[config.mk]
export PLATFORM = asap7
export DESIGN_NAME = register_ram_arbiter
export DESIGN_NICKNAME = d
export VERILOG_FILES = /design/src/rtl/register_ram_arbiter.sv
export SDC_FILE = /design/constraint.sdc
export NUM_CORES = 1
export LEC_CHECK = 0
export BUFFER_PORTS_ARGS = -buffer_cell BUFx4_ASAP7_75t_R
export CORE_MARGIN = 1
export CORE_UTILIZATION = 48
export CORNER = TC
export CTS_CLUSTER_SIZE = 25
export DETAILED_ROUTE_END_ITERATION = 16
export MAX_ROUTING_LAYER = M5
export PLACE_DENSITY = 0.82
export SLEW_MARGIN = 20
export SYNTH_ARGS = -nofsm -noshare
export SYNTH_HDL_FRONTEND = slang
export SYNTH_SLANG_ARGS = --single-unit
[constraint.sdc]
# times in ps, capacitances in fF
create_clock -name clock -period 305 [get_ports clock]
set_clock_uncertainty 5 [all_clocks]
set_input_delay 61 -clock clock [delete_from_list [all_inputs] [get_ports clock]]
set_output_delay 61 -clock clock [all_outputs]
set_load 10 [all_outputs]
[src/rtl/register_ram_arbiter.sv]
// Two-port req/ack arbiter and clear sequencer in front of a 1-cycle synchronous register RAM.
// Accesses are serialised as IDLE -> ISSUE -> RESP; a 2**ADDR_WIDTH-cycle clear sweep runs after reset.
module register_ram_arbiter #(
    parameter int unsigned ADDR_WIDTH = 8,
    parameter int unsigned DATA_WIDTH = 8,
    parameter logic [DATA_WIDTH-1:0] CLEAR_VALUE = '0
) (
    input  logic                  clock,
    input  logic                  reset,
    input  logic                  clear_req,
    output logic                  busy,
    input  logic                  a_req,
    input  logic                  a_we,
    input  logic [ADDR_WIDTH-1:0] a_addr,
    input  logic [DATA_WIDTH-1:0] a_wdata,
    output logic                  a_ack,
    output logic [DATA_WIDTH-1:0] a_rdata,
    input  logic                  b_req,
    input  logic                  b_we,
    input  logic [ADDR_WIDTH-1:0] b_addr,
    input  logic [DATA_WIDTH-1:0] b_wdata,
    output logic                  b_ack,
    output logic [DATA_WIDTH-1:0] b_rdata,
    output logic                  ram_write_en,
    output logic [ADDR_WIDTH-1:0] ram_address,
    output logic [DATA_WIDTH-1:0] ram_data_in,
    input  logic [DATA_WIDTH-1:0] ram_data_out
);

    typedef enum logic [1:0] {StClear, StIdle, StIssue, StResp} state_e;

    localparam logic PortA = 1'b0;
    localparam logic PortB = 1'b1;

    state_e                state_q, state_d;
    logic [ADDR_WIDTH-1:0] clr_cnt_q, clr_cnt_d;
    logic                  owner_q, owner_d;
    logic                  last_grant_q, last_grant_d;
    logic                  lat_we_q, lat_we_d;
    logic [ADDR_WIDTH-1:0] lat_addr_q, lat_addr_d;
    logic [DATA_WIDTH-1:0] lat_wdata_q, lat_wdata_d;
    logic                  a_ack_q, a_ack_d, b_ack_q, b_ack_d;
    logic [DATA_WIDTH-1:0] a_rdata_q, a_rdata_d, b_rdata_q, b_rdata_d;

    logic a_elig, b_elig, grant_b;

    // A port still showing its ack holds a stale req and must not be re-granted.
    assign a_elig  = a_req && !a_ack_q;
    assign b_elig  = b_req && !b_ack_q;
    assign grant_b = b_elig && (!a_elig || (last_grant_q == PortA));

    always_comb begin
        state_d      = state_q;
        clr_cnt_d    = clr_cnt_q;
        owner_d      = owner_q;
        last_grant_d = last_grant_q;
        lat_we_d     = lat_we_q;
        lat_addr_d   = lat_addr_q;
        lat_wdata_d  = lat_wdata_q;
        a_ack_d      = 1'b0;
        b_ack_d      = 1'b0;
        a_rdata_d    = a_rdata_q;
        b_rdata_d    = b_rdata_q;
        unique case (state_q)
            StClear: begin
                clr_cnt_d = clr_cnt_q + 1'b1;
                if (clr_cnt_q == '1) state_d = StIdle;
            end
            StIdle: begin
                if (clear_req) begin
                    state_d   = StClear;
                    clr_cnt_d = '0;
                end else if (a_elig || b_elig) begin
                    owner_d      = grant_b;
                    last_grant_d = grant_b;
                    lat_we_d     = grant_b ? b_we    : a_we;
                    lat_addr_d   = grant_b ? b_addr  : a_addr;
                    lat_wdata_d  = grant_b ? b_wdata : a_wdata;
                    state_d      = StIssue;
                end
            end
            StIssue: state_d = StResp;
            StResp: begin
                // RAM output holds the pre-write contents, so write acks return old data.
                if (owner_q == PortB) begin
                    b_rdata_d = ram_data_out;
                    b_ack_d   = 1'b1;
                end else begin
                    a_rdata_d = ram_data_out;
                    a_ack_d   = 1'b1;
                end
                state_d = StIdle;
            end
            default: state_d = StClear;
        endcase
    end

    always_ff @(posedge clock or posedge reset) begin
        if (reset) begin
            state_q      <= StClear;
            clr_cnt_q    <= '0;
            owner_q      <= PortA;
            last_grant_q <= PortB;
            lat_we_q     <= 1'b0;
            lat_addr_q   <= '0;
            lat_wdata_q  <= '0;
            a_ack_q      <= 1'b0;
            b_ack_q      <= 1'b0;
            a_rdata_q    <= '0;
            b_rdata_q    <= '0;
        end else begin
            state_q      <= state_d;
            clr_cnt_q    <= clr_cnt_d;
            owner_q      <= owner_d;
            last_grant_q <= last_grant_d;
            lat_we_q     <= lat_we_d;
            lat_addr_q   <= lat_addr_d;
            lat_wdata_q  <= lat_wdata_d;
            a_ack_q      <= a_ack_d;
            b_ack_q      <= b_ack_d;
            a_rdata_q    <= a_rdata_d;
            b_rdata_q    <= b_rdata_d;
        end
    end

    always_comb begin
        ram_write_en = 1'b0;
        ram_address  = lat_addr_q;
        ram_data_in  = lat_wdata_q;
        unique case (state_q)
            StClear: begin
                ram_write_en = 1'b1;
                ram_address  = clr_cnt_q;
                ram_data_in  = CLEAR_VALUE;
            end
            StIssue: ram_write_en = lat_we_q;
            default: ;
        endcase
        if (reset) ram_write_en = 1'b0;
    end

    assign busy    = (state_q == StClear);
    assign a_ack   = a_ack_q;
    assign b_ack   = b_ack_q;
    assign a_rdata = a_rdata_q;
    assign b_rdata = b_rdata_q;

endmodule
### Word-level counts from Yosys, hierarchy flattened

Index checks and enable logic that the tools add are counted.

* register bits: 47
* latch bits: 0
* RAM bits: 0
* bits in read-only memories: 0
* input port bits: 47
* output and inout bits: 36
* word-level logic and storage cells: 54
* memories: 0

* add/sub/neg operators: 1
* multiply operators: 0
* div/mod/pow operators: 0
* magnitude comparators: 0
* equality and inequality tests: 7
* shift-type cells: 0
* multiplexer cells: 17
* bitwise logic cells: 3
* reduce and logical (&&, ||, !) cells: 15

Operators by type and width (number)
* $mux 8: 5
* $pmux 8 s2: 1
* $add 8x1->8 const B: 1
* $eq 8x8->1 const B: 1
* $pmux 2 s4: 1
* $reduce_and 2->1: 4
* $mux 1: 6
* $mux 2: 3
* $eq 2x2->1 const B: 2
* $logic_and 1x1->1: 3
* $logic_not 1->1: 3
* $ne 3x3->1 const B: 1
* $not 1->1: 3
* $reduce_and 3->1: 1
* $eq 2x1->1 const B: 1
* $logic_not 2->1: 1
* $logic_or 1x1->1: 2
* $ne 2x1->1 const B: 1
* $ne 2x2->1 const B: 1
* $pmux 1 s2: 1
* $reduce_bool 2->1: 1

### Longest topological paths before layout

Gate-level depths: netlist (run 1).

* depth after elaboration: 6
* gate-level depth with buffers: 6
* mapped depth without buffers: 4

### Worst setup path after synthesis (run 1)

OpenSTA, ideal clock, no wires.

* path type: input -> output
* from: in reset
* to: out ram_write_en
* arrival: 296.3 ps
* data required time: 239.0 ps
* path slack: -57.3 ps
* stages on the path: 2
* buffers on the path: 0
* path through: INVx1 -> OA211x2

* word-level cells in the longest chain between the ends: 1

Ends and longest elaborated chain
* start: declaration: RTL line 9 `input logic reset,`
* $mux 1: RTL line 139 `if (reset) ram_write_en = 1'b0;`
* end: declaration: RTL line 24 `output logic ram_write_en,`

Every way passes these cells.

### Final worst setup path (run 1)

* from: reg state_q[0]
* to: out ram_address[1]

* word-level cells in the longest chain between the ends: 2

Ends and longest elaborated chain
* start: declaration: RTL line 35 `state_e state_q, state_d;`
* start signal: assignment: RTL line 100 `state_q <= StClear;`
* start signal: assignment: RTL line 112 `state_q <= state_d;`
* $logic_not 2->1: RTL line 130 `unique case (state_q)`
* $mux 8: RTL line 130
* end: declaration: RTL line 25 `output logic [ADDR_WIDTH-1:0] ram_address,`

Every way passes these cells.

==> results of run 1 <==
[routing by layer]
metal / GRT usage (%) / part of all wire, %
M2: 19.01 / 34
M3: 17.47 / 50
M4: 2.781 / 7.3
M5: 4.889 / 8.8
M6: - / 0
M7: - / 0
[worst reg2reg max path, delay by kind of cell, from the launching register on]
kind | cells | stage delay, ps
buf+inv | 2 | 58
compound gates | 2 | 82
flops | 1 | 70
simple gates | 2 | 54
[layout make-up]
| class | instances | share of cell area, % |
|---|---|---|
| Multi-Input combinational cell | 156 | 31.40 |
| Clock buffer | 8 | 1.554 |
| Inverter | 48 | 4.259 |
| Timing Repair Buffer | 95 | 19.88 |
| Tie cell | 47 | 4.058 |
| Sequential cell | 47 | 35.17 |
| Tap cell | 64 | 3.683 |
[cells by family after synthesis]
logic type,synth area share [%]
other,0.1177
AND/OR/NAND/NOR,14.95
flip-flops,47.96
buffers and inverters,9.105
AO/OA/AOI/OAI,27.86
[synthesized netlist by cell type]
library cell	instances
AND2x2	11
AND3x1	8
AND4x1	1
AO21x1	20
AO221x1	3
AO221x2	1
AO22x1	2
AOI21x1	6
AOI22x1	1
BUFx2	7
BUFx3	4
BUFx4f	2
BUFx6f	1
DFFASRHQNx1	47
INVx1	45
INVx2	3
NAND2x1	12
NAND2x2	1
NOR2x1	4
OA211x2	4
OA21x2	41
OA22x2	12
OAI21x1	3
OAI22x1	1
OR2x2	18
OR3x1	4
OR4x1	2
OR5x1	1
TIEHIx1	1
[flip-flops by register name (all words and copies together), names as in the netlist]
name          flops
a_ack             1
a_rdata           8
b_ack             1
b_rdata           8
clr_cnt_q         8
last_grant_q      1
lat_addr_q        8
lat_wdata_q       8
lat_we_q          1
owner_q           1
state_q           2
[worst paths after layout]
kind	start	end	slack [ps]
max	state_q[0]	ram_address[1]	-17
min	ram_data_out[7]	a_rdata[7]	37
max reg2reg	state_q[0]	owner_q	31
min reg2reg	last_grant_q	last_grant_q	50
max in group asynchronous	reset	last_grant_q	177
min in group asynchronous	reset	a_rdata[7]	49
[report_power, final]
group          switching [W]  leakage (nW)  internal (W)
sequential         0.0000467          8.33      0.000298
combinational       0.000512          29.5      0.000347
clock              0.0000557         0.887     0.0000418
[timing repair]
| action | CTS | global route |
|---|---|---|
| pin swaps | 4 | 2 |
| endpoints found under the setup margin | 17 | 17 |
| endpoints found under the hold margin | 0 | 0 |
| gates resized for setup | 19 | 9 |
| cloned | 0 | 1 |
| setup buffers | 4 | 2 |
[per-stage QoR]
step | cell area, um^2 | hold WS [ps] | power [W]
3_5_place_dp | 48.78 | 52.75 | 0.001161
5_1_grt | 50.67 | 31.12 | 0.001336
3_3_place_gp | 48.78 | 52.03 | 0.001154
2_1_floorplan | 39.18 | 50.04 | 0.0009713
4_1_cts | 50.32 | 35.63 | 0.001285
6_report | 50.67 | 36.58 | 0.001301
==> summary.md, run 1 <==
| Metric | Value |
|---|---|
| Clk Tree Root Cell | BUFx2 |
| Pwr/cell area | 25,680 mW/mm^2 |
| FP Rows | 32 |
| Critical Path Slowest Stage Cell | DFFASRHQNx1 |
| Final HPWL DP | 611.3 um |
| Final Wtd Congestion | 0.5789 |
| Routed len/inst | 1.742 um |
| Area of the multi-input gates | 15.91 um^2 |
| Overflow left after global routing | 0 |
| Slew @ Worst Pin | 141.6 ps |
| Setup tns final | -114.1 ps |
| M3 wire len | 401 um |
| Chip width | 10.80 um |
| Vias in the first global route | 2,794 |
| WHS Path Cells | 3 |
| Fmax | 3.110 GHz |
| Final setup viols | 9 |
| Post-route DRC | 0 |
| Max H-tree Level | 2 |
| Worst path depth | 5 |
| RSZ-0062 raised after global routing | true |
| Worst R2R Path Depth | 6 |
| Clk slew on worst S/H paths | 41 ps |
| Yosys top cell by area | DFFASRHQNx1 |
| Worst setup SP type | register |
| DR pass1 iterations | 3 |
| CP peak stage delay | 71 ps |
| CTS Buf Count | 5 |
| Critical Path AT | 256 ps |
| Clock Latency Late Sink | 56 ps |
| Area Growth Syn to Fin | 36.38% |
| Share of post-route cells with drive strength above 1 | 48.63% |
| Status | finished, violations left |
| Hold Buf Count CTS | 0 |
| Critical path buffer and inverter count | 2 |
| Min-Delay Path Class | input port to register |
| Placed insts | 451 |
| Ant diodes | 0 |
| Family with the most delay on the worst path | flip-flops |
| Place WS | 47.82 ps |
| Slew Viols, Final | 0 |
| CP cell instances | NAND2x1 -> INVx2 -> NAND2x1 -> OA21x2 -> BUFx6f |
| Num ports | 83 |
| Final period utilization | 105.4% |
| Post-synth top area share | 47.96% |
| Failing checks | setup timing |
| Top cells by area, synth | DFFASRHQNx1 48%, OA21x2 11%, INVx1 5.3% |
| Total track usage | 11.66% |
| Leak | 38.68 nW |
| #FFs+latches synth | 47 |
| M2 WL | 278 um |
| WL M4 | 59 um |
| Commonest non-fill, non-tap cell in the layout | BUFx4 |
| Fillers | 396 |
| Peak supply drop | 5.774 mV |
| Crit Path Category | register to output port |
| Pin count of the biggest net entering global routing | 48 |
| Chip Height | 10.80 um |
| First-pass GRT wire length | 1297 um |
| Synthesized cell area | 37.15 um^2 |
| IO Port Bufs | 82 |
| Via count | 2,879 |
| Final Net Count | 447 |
| Seq/Total Area, Yosys | 47.96% |
| Netlist cell types | 29 |
| Final wirelength | 810 um |
| Syn avg cell area | 0.1397 um^2 |
| Max-cap violations | 0 |
| Vias per cell | 6.191 |
| Fin cells | 465 |
| Synth Instances | 266 |
| Relative max-transition margin | 55.76% |
| Top cell by count, worst path | NAND2x1 |
| CP endpoint kind | output port |
| Post-DRT Antenna Nets | 0 |
| CTS tree | done |
| Crit Path Max Fanout | 7 |
| First DRT Iteration DRCs | 38 |
| Final hold viol count | 0 |
| Final WS setup | -16.54 ps |
| Register Area | 17.82 um^2 |
| Min Tclk post-route | 321.5 ps |
| Worst EP required | 239 ps |
| Core area | 75.58 um^2 |
| Initial Util | 49.15% |
| CTS max path bufs | 2 |
| YS warnings | 1 |
| Final design utilization | 67.03% |
| DIE AREA | 116.6 um^2 |
| Clock sink count | 47 |
| Commonest cells after routing, fill and taps aside | 70 x BUFx4, 47 x DFFASRHQNx1, 47 x TIEHIx1 |
Power figures use the tool's default switching activity.
==> run 2, diff against run 1 <==
--- a/config.mk
+++ b/config.mk
@@ -7,12 +7,12 @@
 export LEC_CHECK = 0
 export BUFFER_PORTS_ARGS = -buffer_cell BUFx4_ASAP7_75t_R
 export CORE_MARGIN = 1
-export CORE_UTILIZATION = 48
+export CORE_UTILIZATION = 57
 export CORNER = TC
 export CTS_CLUSTER_SIZE = 25
 export DETAILED_ROUTE_END_ITERATION = 16
 export MAX_ROUTING_LAYER = M5
-export PLACE_DENSITY = 0.82
+export PLACE_DENSITY = 0.91
 export SLEW_MARGIN = 20
 export SYNTH_ARGS = -nofsm -noshare
 export SYNTH_HDL_FRONTEND = slang
==> constraint.sdc (replaced) <==
# times in ps, capacitances in fF
create_clock -name clock -period 370 [get_ports clock]
set_clock_uncertainty 5 [all_clocks]
set_input_delay 74 -clock clock [delete_from_list [all_inputs] [get_ports clock]]
set_output_delay 74 -clock clock [all_outputs]
set_load 10 [all_outputs]
==> summary.md, run 2 (synthesis gave the netlist of run 1 again) <==
| Metric | Value |
|---|---|
| Status | finished clean |
| Crit Path Max Fanout | 7 |
| CP peak stage delay | 83 ps |
| Post-route DRC | 0 |
| Min-Delay Path Class | input port to register |
| Num ports | 83 |
| Post-CTS Resized | 0 |
| Final wirelength | 772 um |
| Critical Path AT | 269 ps |
| NetSw | 0.0004955 W |
| Clock Latency Late Sink | 56 ps |
| CTS tree | done |
| Vias per cell | 6.132 |
| Area of the multi-input gates | 15.91 um^2 |
| Clock sink count | 47 |
| Slew Viols, Final | 0 |
| First-pass GRT wire length | 1250 um |
| Total track usage | 12.66% |
| Final Net Count | 441 |
| Worst setup SP type | register |
| Cell Int Power | 0.0005314 W |
| Sequential Power Share | 27.9% |
| Chip Height | 10.07 um |
| Relative max-transition margin | 47.05% |
| Critical path buffer and inverter count | 2 |
| Pin count of the biggest net entering global routing | 48 |
| Design area | 49.34 um^2 |
| Final hold viol count | 0 |
| Final HPWL DP | 602.6 um |
| Setup tns final | 0 ps |
| Pwr/cell area | 20,810 mW/mm^2 |
| Switching Fraction | 48.25% |
| DIE AREA | 101.5 um^2 |
| Critical Path Slowest Stage Cell | DFFASRHQNx1 |
| Worst EP required | 291 ps |
| Overflow left after global routing | 0 |
| Crit Path Category | register to output port |
| Clk slew on worst S/H paths | 41 ps |
| Peak supply drop | 5.300 mV |
| Via count | 2,778 |
| Top cell by count, worst path | NAND2x1 |
| Leak | 36.64 nW |
| Share of post-route cells with drive strength above 1 | 47.85% |
| CTS Buf Count | 5 |
| Slew @ Worst Pin | 169.4 ps |
| Min Tclk post-route | 348.1 ps |
| Initial Util | 58.97% |
| IO Port Bufs | 82 |
| CP endpoint kind | output port |
| Post-DRT Antenna Nets | 0 |
| Routed len/inst | 1.704 um |
| Fmax | 2.873 GHz |
| Fillers | 315 |
| Final WS setup | 21.93 ps |
| Clk Tree Root Cell | BUFx2 |
| Max-cap violations | 0 |
| Clock power share | 7.4% |
| Chip width | 10.07 um |
| Area Growth Syn to Fin | 32.81% |
| Final Wtd Congestion | 0.5886 |
| Place WS | 73.09 ps |
| Final period utilization | 94.07% |
| Core area | 63.00 um^2 |
| RSZ-0062 raised after global routing | false |
| Max H-tree Level | 2 |
| Area post-placement | 48.35 um^2 |
| CTS max path bufs | 2 |
| First DRT Iteration DRCs | 48 |
| FP Rows | 29 |
| Register Area | 17.82 um^2 |
| Family with the most delay on the worst path | flip-flops |
| DR pass1 iterations | 3 |
| Commonest non-fill, non-tap cell in the layout | BUFx4 |
| Vias in the first global route | 2,738 |
| Commonest cells after routing, fill and taps aside | 82 x BUFx4, 47 x DFFASRHQNx1, 47 x TIEHIx1 |
| Ant diodes | 0 |
| Final setup viols | 0 |
| Power share of the combinational group | 64.7% |
| CP cell instances | NAND2x1 -> INVx2 -> NAND2x1 -> OA21x2 -> BUFx4 |
==> run 2: path summary, 6_finish.rpt <==
check / startpoint / to / slack [ps] / cells past startpoint
max: state_q[1] / ram_address[1] / 22 / 5
min: a_addr[5] / lat_addr_q[5] / 50 / 3
max reg2reg: state_q[1] / lat_addr_q[0] / 66 / 5
min reg2reg: last_grant_q / last_grant_q / 50 / 1
max in group asynchronous: reset / last_grant_q / 223 / 3
min in group asynchronous: reset / clr_cnt_q[4] / 58 / 3
==> run 2: repair_timing <==
action,CTS,global route
endpoints found under the hold margin,0,0
hold buffers,0,0
endpoints found under the setup margin,0,5
setup buffers,0,3
==> run 2: power groups by stage <==
stage | Clock [W] | Sequential, W | Combinational [W]
final | 0.0000763 | 0.000286 | 0.000664
after global routing | 0.0000809 | 0.000290 | 0.000683
after CTS | 0.0000771 | 0.000287 | 0.000661
after detailed placement | 0 | 0.000293 | 0.000658
after global placement | 0 | 0.000292 | 0.000654
after floorplan | 0 | 0.000283 | 0.000517
==> run 2: tightest hold or removal path, delay by kind of cell <==
kind | cells | cell delay, ps
buffers and inverters | 1 | 22
AOI/OAI and AO/OA | 2 | 38
==> run 2: final cells by class <==
type	instances	share of cell area [%]
multi-input combinational	156	32.24
tie	47	4.167
clock buffer	7	1.300
tap	58	3.428
sequential	47	36.11
clock inverter	1	0.1773
inverter	48	4.374
timing repair buffer	89	18.20
==> run 2: per-layer routing <==
| layer | wire length, um | GRT usage [%] | vias to the layer above |
|---|---|---|---|
| M7 | 0 | - | - |
| M1 | - | - | 1086 |
| M5 | 66 | 5.283 | 0 |
| M4 | 76 | 2.879 | 69 |
| M6 | 0 | - | 0 |
| M2 | 254 | 20.30 | 1422 |
| M3 | 374 | 19.39 | 201 |
==> run 2: per-stage QoR <==
stage          power (W)  util [%]  std cells  hold slack, ps
6_report        0.001027     78.32        453           49.75
3_5_place_dp   0.0009515     76.74        442           52.64
5_1_grt         0.001055     78.32        453           44.82
2_1_floorplan  0.0008007         -        312           50.04
4_1_cts         0.001025     77.90        450           48.75
3_3_place_gp   0.0009460     76.74        442           51.89
==> run 3, diff against run 2 <==
--- a/config.mk
+++ b/config.mk
@@ -13,6 +13,7 @@
 export DETAILED_ROUTE_END_ITERATION = 16
 export MAX_ROUTING_LAYER = M5
 export PLACE_DENSITY = 0.91
+export RECOVER_POWER = 25
 export SLEW_MARGIN = 20
 export SYNTH_ARGS = -nofsm -noshare
 export SYNTH_HDL_FRONTEND = slang
==> summary.md, run 3 (synthesis gave the netlist of run 1 again) <==
| Metric | Value |
|---|---|
| Total track usage | 12.66% |
| Setup tns final | 0 ps |
| Max-cap violations | 0 |
| Clk slew on worst S/H paths | 41 ps |
| Crit Path Category | register to output port |
| Peak supply drop | 5.300 mV |
| Chip width | 10.07 um |
| Vias in the first global route | 2,738 |
| Family with the most delay on the worst path | flip-flops |
| Leak | 36.58 nW |
| Critical path endpoint | ram_address[1] |
| Routed len/inst | 1.704 um |
| Final period utilization | 94.07% |
| Final hold viol count | 0 |
| Chip Height | 10.07 um |
| Worst path depth | 5 |
| Post-route DRC | 0 |
| Post-DRT Antenna Nets | 0 |
| IO Port Bufs | 82 |
| Place WS | 73.09 ps |
| Final Net Count | 441 |
| Worst R2R Path Depth | 5 |
| Commonest non-fill, non-tap cell in the layout | BUFx4 |
| Slew @ Worst Pin | 211.8 ps |
| Clock sink count | 47 |
| Hold Buf Count CTS | 0 |
| Clock Latency Late Sink | 56 ps |
| Critical path buffer and inverter count | 2 |
| Final HPWL DP | 602.6 um |
| Slew Viols, Final | 0 |
| Critical Path AT | 269 ps |
| Relative max-transition margin | 33.80% |
| DR pass1 iterations | 3 |
| Fmax | 2.873 GHz |
| R2r startpoint | state_q[1] |
| Final WS setup | 21.93 ps |
| First-pass GRT wire length | 1250 um |
| CTS tree | done |
| Pwr/cell area | 20,820 mW/mm^2 |
| DIE AREA | 101.5 um^2 |
| Top cell by count, worst path | NAND2x1 |
| Post-CTS Resized | 0 |
| Status | finished clean |
| Commonest cells after routing, fill and taps aside | 82 x BUFx4, 47 x DFFASRHQNx1, 47 x TIEHIx1 |
| Vias per cell | 6.132 |
| Initial Util | 58.97% |
| Final Wtd Congestion | 0.5886 |
| Pin count of the biggest net entering global routing | 48 |
| Via count | 2,778 |
| Min Tclk post-route | 348.1 ps |
| Core area | 63.00 um^2 |
| Clk Tree Root Cell | BUFx2 |
| RSZ-0062 raised after global routing | false |
| FP Rows | 29 |
| Num ports | 83 |
| FF-to-FF setup slack | 66 ps |
| CTS Buf Count | 5 |
| CP Launch Point | state_q[1] |
| CP peak stage delay | 83 ps |
| Worst EP required | 291 ps |
| Final wirelength | 772 um |
| First DRT Iteration DRCs | 48 |
| Worst setup SP type | register |
| Share of post-route cells with drive strength above 1 | 47.59% |
| Fillers | 314 |
| Ant diodes | 0 |
| Area Growth Syn to Fin | 32.73% |
| CTS max path bufs | 2 |
| Critical Path Slowest Stage Cell | DFFASRHQNx1 |
| CP endpoint kind | output port |
| Min-Delay Path Class | input port to register |
| Final setup viols | 0 |
| Min Hold Slack | 49.75 ps |
| Overflow left after global routing | 0 |
| CP cell instances | NAND2x1 -> INVx2 -> NAND2x1 -> OA21x2 -> BUFx4 |
| RR Endpoint | lat_addr_q[0] |
| Max H-tree Level | 2 |
| Crit Path Max Fanout | 7 |
run 3: how the worst min path moves through the flow:
| stage | cells past startpoint | slack (ps) | start | to |
|---|---|---|---|---|
| floorplan | 1 | 50 | last_grant_q | last_grant_q |
| global placement | 1 | 52 | last_grant_q | last_grant_q |
| detailed placement | 1 | 53 | last_grant_q | last_grant_q |
| CTS | 3 | 49 | ram_data_out[6] | b_rdata[6] |
| global route | 3 | 45 | ram_data_out[3] | a_rdata[3] |
| finish | 3 | 50 | a_addr[5] | lat_addr_q[5] |
run 3: what timing repair did:
action | 4_1_cts | 5_1_grt
endpoints found under the hold margin | 0 | 0
setup endpoints to repair | 0 | 5
setup buffers | 0 | 3
run 3: stage by stage:
stage	total power [W]	util, %	std cells	instance area [um^2]
floorplan	0.0008007	-	312	39.18
global placement	0.0009460	76.74	442	48.35
detailed placement	0.0009515	76.74	442	48.35
CTS	0.001025	77.90	450	49.08
global route	0.001055	78.27	453	49.31
finish	0.001027	78.27	453	49.31
run 3: worst reg2reg max path, stage by stage (launching register included):
cell and delay, ps:
DFFASRHQNx1 81, BUFx3 28, INVx1 15, OR4x1 99, NAND2x1 35, OA21x2 26
run 3: report_power, final:
group	internal (W)	switching (W)
Clock	0.0000290	0.0000473
Sequential	0.000246	0.0000409
Combinational	0.000257	0.000407
Total	0.000531	0.000495
run 3: layout make-up:
| class | instances | area [um^2] | share of cell area, % |
|---|---|---|---|
| clock buffer | 7 | 0.6415 | 1.301 |
| clock inverter | 1 | 0.08748 | 0.1774 |
| inverter | 48 | 2.143 | 4.347 |
| multi-input combinational | 156 | 15.91 | 32.26 |
| sequential | 47 | 17.82 | 36.13 |
| tap | 58 | 1.691 | 3.430 |
| tie | 47 | 2.056 | 4.169 |
| timing repair buffer | 89 | 8.967 | 18.18 |
run 3: routing by layer:
layer,routed length (um),up-vias,GRT usage (%)
M7,0,-,-
M6,0,0,-
M5,66,0,5.283
M4,76,69,2.879
M3,374,201,19.39
M2,254,1422,20.30
M1,-,1086,-
